[config.mk]
export PLATFORM = ihp-sg13g2
export DESIGN_NAME = perf_mmio
export DESIGN_NICKNAME = d
export VERILOG_FILES = /design/src/rtl/perf_mmio_pkg.sv /design/src/rtl/perf_bcd_conv.sv /design/src/rtl/perf_mmio.sv
export SDC_FILE = /design/constraint.sdc
export NUM_CORES = 1
export LEC_CHECK = 0
export ABC_AREA = 1
export BUFFER_PORTS_ARGS = -buffer_cell sg13g2_buf_2
export CAP_MARGIN = 10
export CELL_PAD_IN_SITES_DETAIL_PLACEMENT = 0
export CELL_PAD_IN_SITES_GLOBAL_PLACEMENT = 1
export CORE_ASPECT_RATIO = 1.25
export CORE_MARGIN = 20
export CORE_UTILIZATION = 44
export CTS_CLUSTER_SIZE = 5
export DETAILED_ROUTE_END_ITERATION = 16
export PLACE_DENSITY = 0.94
export SETUP_SLACK_MARGIN = 0.3
export SYNTH_ARGS = -nofsm -noshare
export SYNTH_HDL_FRONTEND = slang
export SYNTH_SLANG_ARGS = --single-unit
[constraint.sdc]
create_clock -name clk -period 2.7 [get_ports clk]
set_clock_uncertainty 0.05 [all_clocks]
set_input_delay 0 -clock clk [delete_from_list [all_inputs] [get_ports clk]]
set_output_delay 0 -clock clk [all_outputs]
set_load 0.01 [all_outputs]
[src/rtl/perf_mmio_pkg.sv]
// perf_mmio_pkg: shared state encoding, register map, bit positions and BCD helper for perf_mmio.
package perf_mmio_pkg;
  typedef enum logic [1:0] {
    ST_IDLE   = 2'd0,
    ST_RUN    = 2'd1,
    ST_HALTED = 2'd2
  } state_t;
  localparam logic [2:0] OFF_CTRL    = 3'd0;
  localparam logic [2:0] OFF_STATUS  = 3'd1;
  localparam logic [2:0] OFF_CYCLES  = 3'd2;
  localparam logic [2:0] OFF_DISPLAY = 3'd3;
  localparam logic [2:0] OFF_COMPARE = 3'd4;
  localparam int CTRL_START = 0;
  localparam int CTRL_STOP  = 1;
  localparam int CTRL_CLEAR = 2;
  localparam int CTRL_SHOW  = 3;
  localparam int STAT_OVF  = 2;
  localparam int STAT_TMO  = 3;
  localparam int STAT_BUSY = 4;
  localparam logic [31:0] EBREAK = 32'h0010_0073;
  // Add 3 to every BCD nibble that is 5 or more, ahead of the next left shift.
  function automatic logic [23:0] bcd_adj(input logic [23:0] a);
    logic [23:0] r;
    r = a;
    for (int i = 0; i < 6; i++)
      r[i*4 +: 4] = (r[i*4 +: 4] >= 4'd5) ? r[i*4 +: 4] + 4'd3 : r[i*4 +: 4];
    return r;
  endfunction
endpackage

[src/rtl/perf_bcd_conv.sv]
// perf_bcd_conv: 32-step shift-add-3 converter keeping only the low six BCD digits (value mod 10^6).
module perf_bcd_conv (
  input  logic        clk,
  input  logic        reset_n,
  input  logic        start,
  input  logic        abort,
  input  logic [31:0] value,
  output logic        busy,
  output logic        done,
  output logic [23:0] bcd
);
  import perf_mmio_pkg::*;
  logic [31:0] bin;
  logic [23:0] adj;
  logic [4:0]  cnt;
  assign adj = bcd_adj(bcd);
  // Lower digits never depend on higher ones, so dropping digits above six yields value mod 10^6.
  always_ff @(posedge clk or negedge reset_n)
    if (!reset_n) begin
      busy <= 1'b0;
      done <= 1'b0;
      bin  <= '0;
      bcd  <= '0;
      cnt  <= '0;
    end else begin
      done <= 1'b0;
      if (abort) begin
        busy <= 1'b0;
      end else if (busy) begin
        bcd <= {adj[22:0], bin[31]};
        bin <= {bin[30:0], 1'b0};
        cnt <= cnt + 5'd1;
        if (cnt == 5'd31) begin
          busy <= 1'b0;
          done <= 1'b1;
        end
      end else if (start) begin
        busy <= 1'b1;
        bin  <= value;
        bcd  <= '0;
        cnt  <= '0;
      end
    end
endmodule

[src/rtl/perf_mmio.sv]
// perf_mmio: memory-mapped cycle counter with ebreak halt and BCD display.
// Define PERF_MMIO_TIMEOUT_EN to add the COMPARE timeout halt.
module perf_mmio #(
  parameter logic [31:0] BASE_ADDR = 32'h0000_0400
) (
  input  logic        clk,
  input  logic        reset_n,
  input  logic [31:0] addr,
  input  logic [31:0] wdata,
  input  logic        we,
  input  logic [31:0] instr,
  output logic [31:0] rdata,
  output logic        sel,
  output logic [23:0] digits,
  output logic        halted
);
  import perf_mmio_pkg::*;
  state_t      state, state_nx;
  logic [31:0] cycles, compare;
  logic [23:0] display, cyc_digits, conv_bcd;
  logic [2:0]  off;
  logic        show, ovf, tmo, run;
  logic        wr, wr_ctrl, start, stop, clr, cyc_wr, inc, wrap, tmo_hit;
  logic        conv_busy, conv_done;
  logic        unused_addr;
  assign unused_addr = ^addr[1:0];
  assign sel     = addr[31:5] == BASE_ADDR[31:5];
  assign off     = addr[4:2];
  assign wr      = we && sel;
  assign wr_ctrl = wr && off == OFF_CTRL;
  assign start   = wr_ctrl && wdata[CTRL_START];
  assign stop    = wr_ctrl && wdata[CTRL_STOP];
  assign clr     = wr_ctrl && wdata[CTRL_CLEAR];
  assign cyc_wr  = wr && off == OFF_CYCLES;
  assign inc     = run && !clr && !cyc_wr;
  assign wrap    = inc && &cycles;
  always_ff @(posedge clk or negedge reset_n)
    if (!reset_n) state <= ST_IDLE;
    else state <= state_nx;
  // Stop outranks everything; a halt request in RUN outranks a redundant start.
  always_comb
    state_nx = stop ? ST_IDLE
             : (run && (instr == EBREAK || tmo_hit)) ? ST_HALTED
             : start ? ST_RUN
             : state;
  always_comb begin
    run    = state == ST_RUN;
    halted = state == ST_HALTED;
  end
  always_ff @(posedge clk or negedge reset_n)
    if (!reset_n) begin
      cycles     <= '0;
      ovf        <= 1'b0;
      show       <= 1'b0;
      display    <= '0;
      cyc_digits <= '0;
    end else begin
      cycles <= clr ? '0 : cyc_wr ? wdata : inc ? cycles + 32'd1 : cycles;
      ovf    <= clr ? 1'b0 : ovf | wrap;
      if (wr_ctrl) show <= wdata[CTRL_SHOW];
      if (wr && off == OFF_DISPLAY) display <= wdata[23:0];
      if (conv_done && show) cyc_digits <= conv_bcd;
    end
`ifdef PERF_MMIO_TIMEOUT_EN
  assign tmo_hit = inc && !stop && compare != '0 && cycles + 32'd1 == compare;
  always_ff @(posedge clk or negedge reset_n)
    if (!reset_n) begin
      compare <= '0;
      tmo     <= 1'b0;
    end else begin
      if (wr && off == OFF_COMPARE) compare <= wdata;
      tmo <= clr ? 1'b0 : tmo | tmo_hit;
    end
`else
  assign tmo_hit = 1'b0;
  assign compare = '0;
  assign tmo     = 1'b0;
`endif
  perf_bcd_conv u_conv (
    .clk     (clk),
    .reset_n (reset_n),
    .start   (show && !conv_busy),
    .abort   (!show),
    .value   (cycles),
    .busy    (conv_busy),
    .done    (conv_done),
    .bcd     (conv_bcd)
  );
  assign digits = show ? cyc_digits : display;
  always_comb
    rdata = !sel ? '0
          : off == OFF_CTRL    ? {28'd0, show, 3'd0}
          : off == OFF_STATUS  ? {27'd0, conv_busy, tmo, ovf, state}
          : off == OFF_CYCLES  ? cycles
          : off == OFF_DISPLAY ? {8'd0, display}
          : off == OFF_COMPARE ? compare
          : '0;
endmodule

# Word-level counts from Yosys, hierarchy flattened
# Index checks and enable logic that the tools add are counted.
# totals
in_bits	99
regBits	147
word_cells	88
out_inout_bits	58
# classes
addsub	8
n_bitwise	1
magnitude_cmp	6
n_eq_ne	8
muxes	32
n_reduce_logical	22
# ops
operator	count
2-to-1 mux 32 bit	9
2-to-1 mux 24 bit	4
adder 32 x 1 -> 32 bit (second input constant)	1
== test 32 x 21 -> 1 bit (second input constant)	1
AND reduction 32 bit	1
== test 27 x 6 -> 1 bit (second input constant)	1
>= comparator 4 x 3 -> 1 bit (second input constant)	6
adder 4 x 2 -> 4 bit (second input constant)	5
2-to-1 mux 4 bit	5
logical AND 1 bit	13
2-to-1 mux 5 bit	2
2-to-1 mux 1 bit	8
== test 3 x 2 -> 1 bit (second input constant)	2
2-to-1 mux 2 bit	3
nonzero test 3 bit	2
adder 5 x 1 -> 5 bit (second input constant)	1
== test 5 bit (second input constant)	1
adder 3 x 2 -> 3 bit (second input constant)	1
== test 3 x 1 -> 1 bit (second input constant)	1
logical NOT 1 bit	3
logical NOT 3 bit	1
2-to-1 mux 3 bit	1
== test 2 x 1 -> 1 bit (second input constant)	1
== test 2 bit (second input constant)	1
other kinds (3)	3

# Logic depth before layout (Yosys ltp)
# Gate-level depths: netlist of the first run.
# logic_depth
ltp_word	10
depth_mapped	18
ltp_nobuf	17

# By module
# A second synthesis of the first run with hierarchy kept.
# unflattened
hier_cells	987
hier_area_um2	14688.4
# modules_own_cells
mod	seq_area_each_um2	instances	area_each_um2	cells_per_inst
perf_mmio	4115.1	1	8880.6	590
perf_bcd_conv	3086.3	1	5807.9	397

# Worst setup path before layout of the first run
# OpenSTA, ideal clock, no wires.
# synth_timing
kind	flip-flop to flip-flop
from	register cycles[0]
to	register cycles[31]
stages_incl_launch_ff	17
required_ns	2.534
setup_slack_ns	0.449
t_arrival_ns	2.084
path_buffers	0
path_cell_list	dfrbpq_1 nand3_1 nor3_2 nand4_1 nor3_2 nand4_1 nor3_2 nand4_1 nor3_2 nand4_1 nor3_2 nand4_1 nand2_1 nand2_2 nand2_2 nand2_2 nand2_2
# synth_between
elab_chain_cells	4
# synth_lines
item	line	text
start, declared	perf_mmio.sv:19	logic [31:0] cycles, compare;
start signal, assigned	perf_mmio.sv:58	cycles <= clr ? '0 : cyc_wr ? wdata : inc ? cycles + 32'd1 : cycles;
adder 32 x 1 -> 32 bit	perf_mmio.sv:58	
2-to-1 mux 32 bit (3 in series)	perf_mmio.sv:58	
# No other way between the ends. The select of a mux whose other input is x is not followed.
# A chain may end at the register's enable or synchronous reset.

# Final worst setup path of the first run
# layout_timing
from	register cycles[1]
to	register cycles[6]
# The elaborated chain is that of the path after synthesis.

==> results.py, run 1 <==
metrics = {
    "run_status": {
        "outcome": "finished with violations",
        "violations": "max-fanout violations, negative setup slack",
    },
    "timing": {
        "hold_viol_final": 0,
        "worst_slew_pin_slew_ns": 0.365,
        "max_clock_freq_mhz": 370,
        "slew_viol_final": 0,
        "relSlewSlack_pct": 85.4,
        "fin_crit_ns": 2.70,
        "setup_ws_ns": -0.00353,
        "drv_fanout": 1,
        "setup-tns-final_ns": -0.00353,
        "grt_setup_unrepaired": "true",
        "setup_viol": 1,
        "period_share_pct": 100,
    },
    "grt": {
        "grt_pass1_wl_um": 55200,
        "grt_util_all_layers_pct": 9.76,
        "grt_max_degree": 17,
        "grt_overflow": 0,
        "grt_pass1_vias": 8038,
        "antenna_found_initial": 0,
    },
    "pwr": {
        "power.density_nw_per_um2": 338,
        "p_switching_mw": 1.15,
        "vdd_drop_max_mv": 6.45,
        "seqPwrFrac_pct": 50.4,
        "swShare_pct": 18.2,
        "p_int_mw": 5.17,
        "p_leak_nw": 991,
        "combPwrFrac_pct": 9.4,
        "power.share.clock_pct": 40.1,
    },
    "detailed_routing": {
        "drtAntennaViolNets": 0,
        "drc": 0,
        "metal4_length_um": 2630,
        "first_iter_violations": 510,
        "wl_metal3_um": 15300,
        "drt-vias-per-instance": 6.23,
        "wl_per_cell_um": 27.5,
        "firstDrtPassIters": 5,
        "vias": 8308,
        "drt-total-wl_um": 36600,
        "wl_metal2_um": 18700,
    },
    "die": {
        "initial_core_util_pct": 44.7,
        "num_rows": 53,
        "io_pins": 157,
        "die-area_um2": 49200,
        "core_um2": 32500,
        "nWellTaps": 0,
        "die_w_um": 202,
        "die_height_um": 243,
    },
    "clock_network": {
        "clkTransAtPathRegs_ns": 0.03,
        "cts.sinks": 147,
        "cts_buffers": 49,
        "root_buffer": "buf_8",
        "cts_htree_levels": 5,
        "cts_tree": "built",
        "worstSkewPairLatency_ns": 0.37,
        "cts_buffer_depth": 3,
    },
    "final_layout": {
        "final_area_um2": 18700,
        "fin_cells": 1334,
        "area_growth_pct": 29.2,
        "n_fill_cell": 1731,
        "final_cell_mix": "nand2_1, buf_2, dfrbpq_1",
        "final_common_cell": "nand2_1",
        "final_nets": 1422,
        "antenna_cells": 0,
        "drive_gt1_share_pct": 18.1,
        "post-route-util_pct": 57.7,
    },
    "min_path": {
        "min_path_type": "in -> reg",
        "min_from": "addr[8]",
        "hold_depth": 6,
        "hold_end": "display[1]$_DFFE_PN0P_",
    },
    "worst_setup_path": {
        "cpPeakStageDelay_ns": 0.20,
        "cp.arrival_ns": 2.89,
        "startpoint": "cycles[1]$_DFFE_PN0P_",
        "crit_path_start_kind": "register",
        "regToRegStartpoint": "cycles[1]$_DFFE_PN0P_",
        "cp-end-kind": "register",
        "path_max_fanout": 4,
        "cp_common_cell": "buf_1",
        "worstPathRequired_ns": 2.88,
        "rr_worst_depth": 32,
        "r2r_slack_ns": -0.004,
        "r2r-end": "cycles[6]$_DFFE_PN0P_",
        "critPathSlowestCell": "dfrbpq_2",
        "crit_type": "reg -> reg",
    },
    "synthesis": {
        "synth_seq_cells": 147,
        "yosysUniqueCellTypes": 31,
        "syn_avg_cell_area_um2": 14.7,
        "yosys_warnings": 1,
        "synthesis.instances": 990,
        "syn_area_um2": 14500,
        "synth_nets": 1089,
        "ys_seq_area_share_pct": 49.6,
    },
    "place": {
        "dp.final_hpwl_um": 27000,
        "place_area_um2": 16100,
        "io_buffers": 154,
        "gp_congestion": 0.639,
        "dp.cells": 1184,
    },
    "flow_run": {
        "maxCapViolCount": 0,
    },
}
metal layers:
metal / track usage, % / vias to the layer above / share of wire (%)
Metal5: 0 / - / 0
Metal4: 0.639 / 0 / 7.2
Metal3: 14.0 / 380 / 42
Metal2: 26.0 / 3809 / 51
Metal1: - / 4119 / -
power by group through the flow:
| stage | registers (mW) | logic, mW | clock network [mW] |
|---|---|---|---|
| after floorplan | 3.20 | 0.348 | 0 |
| after global placement | 3.21 | 0.549 | 0 |
| after detailed placement | 3.21 | 0.557 | 0 |
| after CTS | 3.19 | 0.598 | 2.54 |
| after global routing | 3.21 | 0.672 | 2.64 |
| final | 3.19 | 0.597 | 2.54 |
synth_stat cells:
cell type	number	area [um^2]
nor4_1	17	185
a21oi_1	34	308
inv_2	1	7.26
dfrbpq_1	147	7200
buf_4	7	102
nand2_2	4	43.5
nor2_2	1	10.9
and2_1	5	45.4
buf_2	1	9.07
nand3b_1	2	25.4
a221oi_1	2	29.0
a22oi_1	31	336
nand3_1	62	562
nor3_1	24	218
inv_1	108	588
nor2b_1	1	9.07
nand4_1	13	142
nand2_1	209	1520
or4_1	1	14.5
a21o_1	8	102
or2_1	1	9.07
nand2b_1	9	81.6
mux2_1	32	581
nor2_1	65	472
or3_1	1	12.7
buf_1	47	341
o21ai_1	137	1240
buf_8	2	47.2
nor3_2	9	147
xnor2_1	6	87.1
and3_1	3	38.1
state kept, by name, summed over array words and instances (netlist names):
register / count
cycles: 32
u_conv.bin: 32
cyc_digits: 24
display: 24
u_conv.bcd: 24
u_conv.cnt: 5
state: 2
ovf: 1
show: 1
u_conv.busy: 1
u_conv.done: 1
cell type report:
type	instances	area [um^2]	share of cell area (%)
clock buffers	49	1500	8.02
flip-flops and latches	147	7210	38.4
repair buffers	339	3110	16.6
inverters	109	595	3.17
multi-input cells	677	6260	33.4
clock inverters	13	70.8	0.377
metrics by stage:
step | hold WS, ns | power [mW] | setup slack [ns]
global route | 0.0316 | 6.52 | -0.118
detailed placement | 0.113 | 3.77 | 0.101
finish | 0.0316 | 6.33 | -0.00353
global placement | 0.101 | 3.76 | 0.131
CTS | 0.0130 | 6.33 | 0.280
floorplan | 0.0294 | 3.55 | 0.449
critical path: cells and delay by family, from the launching register on:
kind                   cells  cell delay, ns
AOI/OAI and AO/OA          3            0.20
DFF                        1            0.20
and+or+nand+nor            5            0.46
buffers and inverters     24            1.68
timing repair:
item / 4_1_cts / 5_1_grt
hold buffers: 37 / 0
endpoints found under the hold margin: 66 / 0
endpoints found under the setup margin: 11 / 14
resized for setup: 5 / 13
setup buffers: 40 / 11
pin swaps: 10 / 12
logic make-up after synthesis:
family,after synthesis,synth area share (%)
and+or+nand+nor,427,24.3
DFF,147,49.6
AOI/OAI and AO/OA,212,13.9
xor gates and xnor gates,6,0.600
buffers and inverters,166,7.54
muxes,32,4.00
how the worst max path moves through the flow:
stage / endpoint / slack, ns / cells past startpoint
floorplan: cycles[31]$_DFFE_PN0P_ / 0.45 / 16
global placement: cycles[31]$_DFFE_PN0P_ / 0.13 / 17
detailed placement: cycles[29]$_DFFE_PN0P_ / 0.10 / 14
CTS: cycles[25]$_DFFE_PN0P_ / 0.28 / 16
global route: cycles[5]$_DFFE_PN0P_ / -0.12 / 31
finish: cycles[6]$_DFFE_PN0P_ / -0.004 / 32
No activity file was read; power rests on OpenSTA's default activity.
==> inputs of run 2 (changes only) <==
- ABC_AREA: 1 -> unset
- CORE_UTILIZATION: 44 -> 45
==> run 2 against run 1 <==
The flow finishes with violations (max-fanout violations); sequential power decreased by 6.9%; combinational power fell by 43%; synthesized cell count shrank 9.8%; power fell by 7.3%; non-clock buffer count down 57; register-to-register slack gained 0.79 ns; critical path type unchanged; largest power group unchanged.
==> results.py, run 2 <==
metrics = {
    "run_status": {
        "outcome": "finished with violations",
        "violations": "max-fanout violations",
    },
    "detailed_routing": {
        "metal4_length_um": 1770,
        "drc": 0,
        "vias": 7328,
        "wl_per_cell_um": 29.8,
        "wl_metal3_um": 12800,
        "first_iter_violations": 538,
        "drt-vias-per-instance": 6.43,
        "drt-total-wl_um": 33900,
        "drtAntennaViolNets": 0,
        "firstDrtPassIters": 5,
        "wl_metal2_um": 19400,
    },
    "worst_setup_path": {
        "path_delay_family": "simple AND/OR/NAND/NOR gates",
        "path_buf_inv": 1,
        "critPathSlowestCell": "nor3_1",
        "crit_type": "reg -> reg",
        "cp-end-kind": "register",
        "crit_path_start_kind": "register",
        "crit_chain": "nand4_1 -> nor3_1 -> buf_1 -> nand4_1 -> xor2_1 -> a21oi_1",
        "cpPeakStageDelay_ns": 0.58,
        "cp_common_cell": "nand4_1",
        "cp.arrival_ns": 2.11,
        "path_max_fanout": 8,
        "worstPathRequired_ns": 2.89,
    },
    "timing": {
        "relSlewSlack_pct": 73.7,
        "drv_fanout": 1,
        "fin_crit_ns": 1.91,
        "max_clock_freq_mhz": 523,
        "setup-tns-final_ns": 0,
        "hold_viol_final": 0,
        "period_share_pct": 70.9,
        "grt_setup_unrepaired": "false",
        "worst_slew_pin_slew_ns": 0.660,
        "slew_viol_final": 0,
        "setup_ws_ns": 0.786,
        "setup_viol": 0,
    },
    "place": {
        "gp_congestion": 0.511,
        "dp.final_hpwl_um": 25500,
        "io_buffers": 154,
        "place_ws_ns": 0.695,
    },
    "die": {
        "io_pins": 157,
        "die_height_um": 242,
        "nWellTaps": 0,
        "num_rows": 52,
        "die-area_um2": 48900,
        "initial_core_util_pct": 46.5,
        "die_w_um": 202,
        "core_um2": 31700,
    },
    "clock_network": {
        "cts_tree": "built",
        "cts_buffers": 49,
        "cts_buffer_depth": 3,
        "cts_htree_levels": 5,
        "cts_setup_buffers": 0,
        "cts.sinks": 147,
        "worstSkewPairLatency_ns": 0.36,
        "clkTransAtPathRegs_ns": 0.03,
        "root_buffer": "buf_8",
    },
    "final_layout": {
        "antenna_cells": 0,
        "n_fill_cell": 1650,
        "final_nets": 1228,
        "largestRegisters": "cycles x32, u_conv.bin x32",
        "drive_gt1_share_pct": 18.7,
        "final_common_cell": "buf_2",
        "final_cell_mix": "buf_2, dfrbpq_1, a21oi_1",
        "area_growth_pct": 23.8,
        "multi_input_area_um2": 6580,
        "final-seq-area_um2": 7200,
    },
    "grt": {
        "antenna_found_initial": 0,
        "grt_util_all_layers_pct": 8.93,
        "grt_max_degree": 17,
        "grt_overflow": 0,
        "grt_pass1_wl_um": 50600,
        "grt_pass1_vias": 7207,
    },
    "pwr": {
        "power.share.clock_pct": 43.5,
        "combPwrFrac_pct": 5.8,
        "p_switching_mw": 1.01,
        "power.density_nw_per_um2": 322,
        "vdd_drop_max_mv": 7.25,
        "swShare_pct": 17.2,
        "p_int_mw": 4.86,
        "p_leak_nw": 985,
        "seqPwrFrac_pct": 50.7,
    },
    "synthesis": {
        "synthTopCellsByArea": "dfrbpq_1, mux2_1, a21oi_1",
        "ys_seq_area_share_pct": 48.9,
        "yosys_warnings": 1,
        "synth_top_area_share_pct": 48.9,
        "synth_common_cells": "dfrbpq_1, a21oi_1, buf_1, nor2_1, mux2_1",
        "synth.most_common_cell": "dfrbpq_1",
        "netlist.top_cell.by_area": "dfrbpq_1",
        "syn_area_um2": 14700,
        "synthesis.instances": 893,
        "syn_avg_cell_area_um2": 16.5,
        "yosysUniqueCellTypes": 31,
        "synth_nets": 992,
        "ys.flop_type": "dfrbpq_1",
        "synth_seq_cells": 147,
    },
    "min_path": {
        "min_path_type": "in -> reg",
    },
    "flow_run": {
        "maxCapViolCount": 0,
    },
}
run 2: changes by cell type after synthesis, sizes merged, moves of 40 or more:
cell	change
and2	+52
a21oi	+55
nand2	-186
inv	-78
o21ai	-69
buf	+40
mux2	+43
run 2: kinds of logic (layout without fill, tap and decap cells):
group,Yosys count,in the layout,synth area share [%]
AO/OA/AOI/OAI,211,211,13.7
flip-flops,147,147,48.9
XOR/XNOR,36,36,3.55
multiplexers,75,75,9.24
AND/OR/NAND/NOR,296,296,18.2
buffers and inverters,128,375,6.42
run 2: worst paths after layout:
kind                       slack [ns]                    endpoint                       from  cells after the start
setup / recovery                 0.79      cycles[29]$_DFFE_PN0P_      cycles[6]$_DFFE_PN0P_                      6
hold / removal                   0.02            show$_DFFE_PN0P_                   addr[26]                      5
setup reg to reg                 0.79      cycles[29]$_DFFE_PN0P_      cycles[6]$_DFFE_PN0P_                      6
hold reg to reg                  0.24   cyc_digits[0]$_DFFE_PN0P_  cyc_digits[0]$_DFFE_PN0P_                      2
max in group asynchronous        1.51      display[1]$_DFFE_PN0P_                    reset_n                      6
min in group asynchronous        0.20  u_conv.bin[21]$_DFFE_PN0P_                    reset_n                      2
run 2: cell type report:
cell class                      instances  area share [%]
Sequential cell                       147            39.5
Multi-Input combinational cell        618            36.1
Timing Repair Buffer                  282            14.8
Clock buffer                           49            8.25
Inverter                               31           0.955
Clock inverter                         13           0.388
run 2: through the flow:
stage	std cells	utilization, %	instance area (um^2)	hold WS [ns]	total power, mW
final	1140	57.5	18200	0.0162	5.87
after detailed placement	1038	50.5	16000	0.134	3.29
after global routing	1140	57.5	18200	0.0265	6.02
after CTS	1140	57.5	18200	0.00530	5.87
after floorplan	893	-	14700	0.0456	3.17
after global placement	1038	50.5	16000	0.132	3.28
run 2: repair_timing:
| action | in CTS | in global routing |
|---|---|---|
| hold endpoints to repair | 69 | 0 |
| gates resized for setup | 0 | 0 |
| endpoints found under the setup margin | 0 | 0 |
| hold buffers | 40 | 0 |
run 2: power groups by stage:
stage	Combinational [mW]	Clock (mW)	Sequential (mW)
CTS	0.339	2.55	2.97
global route	0.376	2.66	2.98
finish	0.342	2.55	2.97
floorplan	0.222	0	2.94
detailed placement	0.300	0	2.99
global placement	0.291	0	2.99
run 2: worst reg2reg max path: stages, from the launching register on:
cell and delay [ns]:
dfrbpq_1 0.26, nand4_1 0.32, nor3_1 0.58, buf_1 0.22, nand4_1 0.14, xor2_1 0.15, a21oi_1 0.08
run 2: layer usage:
| metal | share of wire (%) | vias up | global-route usage (%) |
|---|---|---|---|
| Metal2 | 57 | 3376 | 24.9 |
| Metal4 | 5.2 | 0 | 0.438 |
| Metal5 | 0 | - | 0 |
| Metal3 | 38 | 249 | 12.1 |
| Metal1 | - | 3703 | - |
==> inputs of run 3 (changes only) <==
- clock period: 2.7 -> 1.9 ns (I/O delays scaled with it)
==> run 3 against run 2 <==
The flow finishes with violations (negative hold slack, max-fanout violations); critical path depth grew 2; utilization grew 0.31 points; setup slack lost 0.42 ns; register-to-register slack lost 0.42 ns; cell count grew 1.2%.
==> results.py, run 3 (same netlist as run 2, synthesis figures left out) <==
metrics = {
    "timing": {
        "drv_fanout": 1,
        "period_share_pct": 81.0,
        "max_clock_freq_mhz": 650,
        "grt_setup_unrepaired": "true",
        "holdWs_ns": -0.000903,
        "setup-tns-final_ns": 0,
        "relSlewSlack_pct": 85.5,
        "hold_viol_final": 1,
        "worst_slew_pin_slew_ns": 0.364,
        "setup_viol": 0,
        "fin_crit_ns": 1.54,
        "slew_viol_final": 0,
        "setup_ws_ns": 0.362,
    },
    "worst_setup_path": {
        "r2r-end": "cycles[22]$_DFFE_PN0P_",
        "cp-end-kind": "register",
        "cp_common_cell": "dlygate4sd3_1",
        "r2r_slack_ns": 0.37,
        "crit_type": "in -> reg",
        "critPathSlowestCell": "dlygate4sd3_1",
        "path_buf_inv": 4,
        "cp.depth": 8,
        "cpPeakStageDelay_ns": 0.41,
        "crit_chain": "dlygate4sd3_1 -> buf_2 -> nand4_1 -> dlygate4sd3_1 -> or4_1 -> dlygate4sd3_1 -> a21o_1 -> a22oi_1",
        "path_max_fanout": 2,
        "path_delay_family": "buffers and inverters",
        "rr_worst_depth": 7,
        "regToRegStartpoint": "cycles[5]$_DFFE_PN0P_",
        "crit_path_start_kind": "input pin",
        "cp.arrival_ns": 1.72,
        "worstPathRequired_ns": 2.08,
    },
    "run_status": {
        "violations": "negative hold slack, max-fanout violations",
        "outcome": "finished with violations",
    },
    "detailed_routing": {
        "drc": 0,
        "drt-total-wl_um": 33600,
        "drtAntennaViolNets": 0,
        "first_iter_violations": 467,
        "vias": 7372,
        "wl_per_cell_um": 29.1,
        "firstDrtPassIters": 4,
        "drt-vias-per-instance": 6.39,
    },
    "final_layout": {
        "final_cell_mix": "buf_2, dfrbpq_1, buf_1",
        "drive_gt1_share_pct": 19.3,
        "multi_input_area_um2": 6600,
        "final_nets": 1242,
        "final_common_cell": "buf_2",
        "post-route-util_pct": 57.8,
        "final-seq-area_um2": 7200,
        "largestRegisters": "cycles x32, u_conv.bin x32",
        "area_growth_pct": 24.5,
        "n_fill_cell": 1614,
        "antenna_cells": 0,
    },
    "grt": {
        "grt_pass1_wl_um": 50300,
        "antenna_found_initial": 0,
        "grt_overflow": 0,
        "grt_max_degree": 17,
        "grt_pass1_vias": 7236,
        "grt_util_all_layers_pct": 8.84,
    },
    "place": {
        "gp_congestion": 0.521,
        "io_buffers": 154,
        "dp.final_hpwl_um": 26000,
        "place_ws_ns": 0.300,
    },
    "pwr": {
        "power.density_nw_per_um2": 454,
        "vdd_drop_max_mv": 6.84,
        "p_leak_nw": 987,
    },
    "clock_network": {
        "clkTransAtPathRegs_ns": 0.02,
        "root_buffer": "buf_8",
        "cts_htree_levels": 5,
        "cts.sinks": 147,
        "cts_buffers": 49,
        "cts_tree": "built",
        "worstSkewPairLatency_ns": 0.36,
        "cts_buffer_depth": 3,
    },
    "min_path": {
        "hold_depth": 6,
        "min_from": "instr[16]",
        "min_path_type": "in -> reg",
        "hold_end": "state[0]$_DFFE_PN0P_",
    },
    "die": {
        "num_rows": 52,
        "die_w_um": 202,
        "die-area_um2": 48900,
        "nWellTaps": 0,
        "core_um2": 31700,
        "io_pins": 157,
        "initial_core_util_pct": 46.5,
        "die_height_um": 242,
    },
    "flow_run": {
        "maxCapViolCount": 0,
    },
}
## run 3: how the worst max path moves through the flow
stage / from / to / slack (ns)
CTS: show$_DFFE_PN0P_ / digits[14] / 0.33
floorplan: cycles[1]$_DFFE_PN0P_ / cycles[31]$_DFFE_PN0P_ / 0.60
detailed placement: addr[9] / display[17]$_DFFE_PN0P_ / 0.30
global route: cycles[0]$_DFFE_PN0P_ / cycles[9]$_DFFE_PN0P_ / 0.30
finish: instr[6] / state[1]$_DFFE_PN0P_ / 0.36
global placement: addr[9] / display[19]$_DFFE_PN0P_ / 0.32
## run 3: where the power goes
part	internal (mW)	total [mW]	switching, mW
logic	0.254	0.481	0.227
clock network	2.51	3.61	1.10
registers	4.13	4.22	0.0922
## run 3: area by class of cell
class,count,share of cell area (%)
Sequential cell,147,39.3
Timing Repair Buffer,296,15.2
Clock buffer,49,8.20
Inverter,31,0.950
Clock inverter,13,0.386
Multi-Input combinational cell,618,36.0
## run 3: per-layer routing
layer	track usage, %	wire length [um]	up-vias
Metal5	0	0	-
Metal4	0.0913	1380	0
Metal3	12.2	12800	203
Metal2	24.7	19400	3428
Metal1	-	-	3741
## run 3: timing repair
action                     CTS  global route
setup endpoints to repair    0            16
gates resized for setup      0             5
hold buffers                36             0
hold endpoints to repair    62             0
setup buffers                0             4
## run 3: metrics by stage
step           hold WS [ns]  cells  cell area (um^2)  power (mW)
6_report          -0.000903   1154             18300        8.32
5_1_grt              0.0115   1154             18300        8.54
4_1_cts            0.000304   1150             18300        8.33
3_5_place_dp          0.143   1052             16100        4.69
3_3_place_gp          0.136   1052             16100        4.66
2_1_floorplan        0.0456    893             14700        4.50
## run 3: tightest hold or removal path, cell delays in order
cell and delay [ns]:
buf_2 0.05, nor4_1 0.03, nand3_1 0.04, or4_1 0.08, inv_1 0.03, nor3_1 0.10
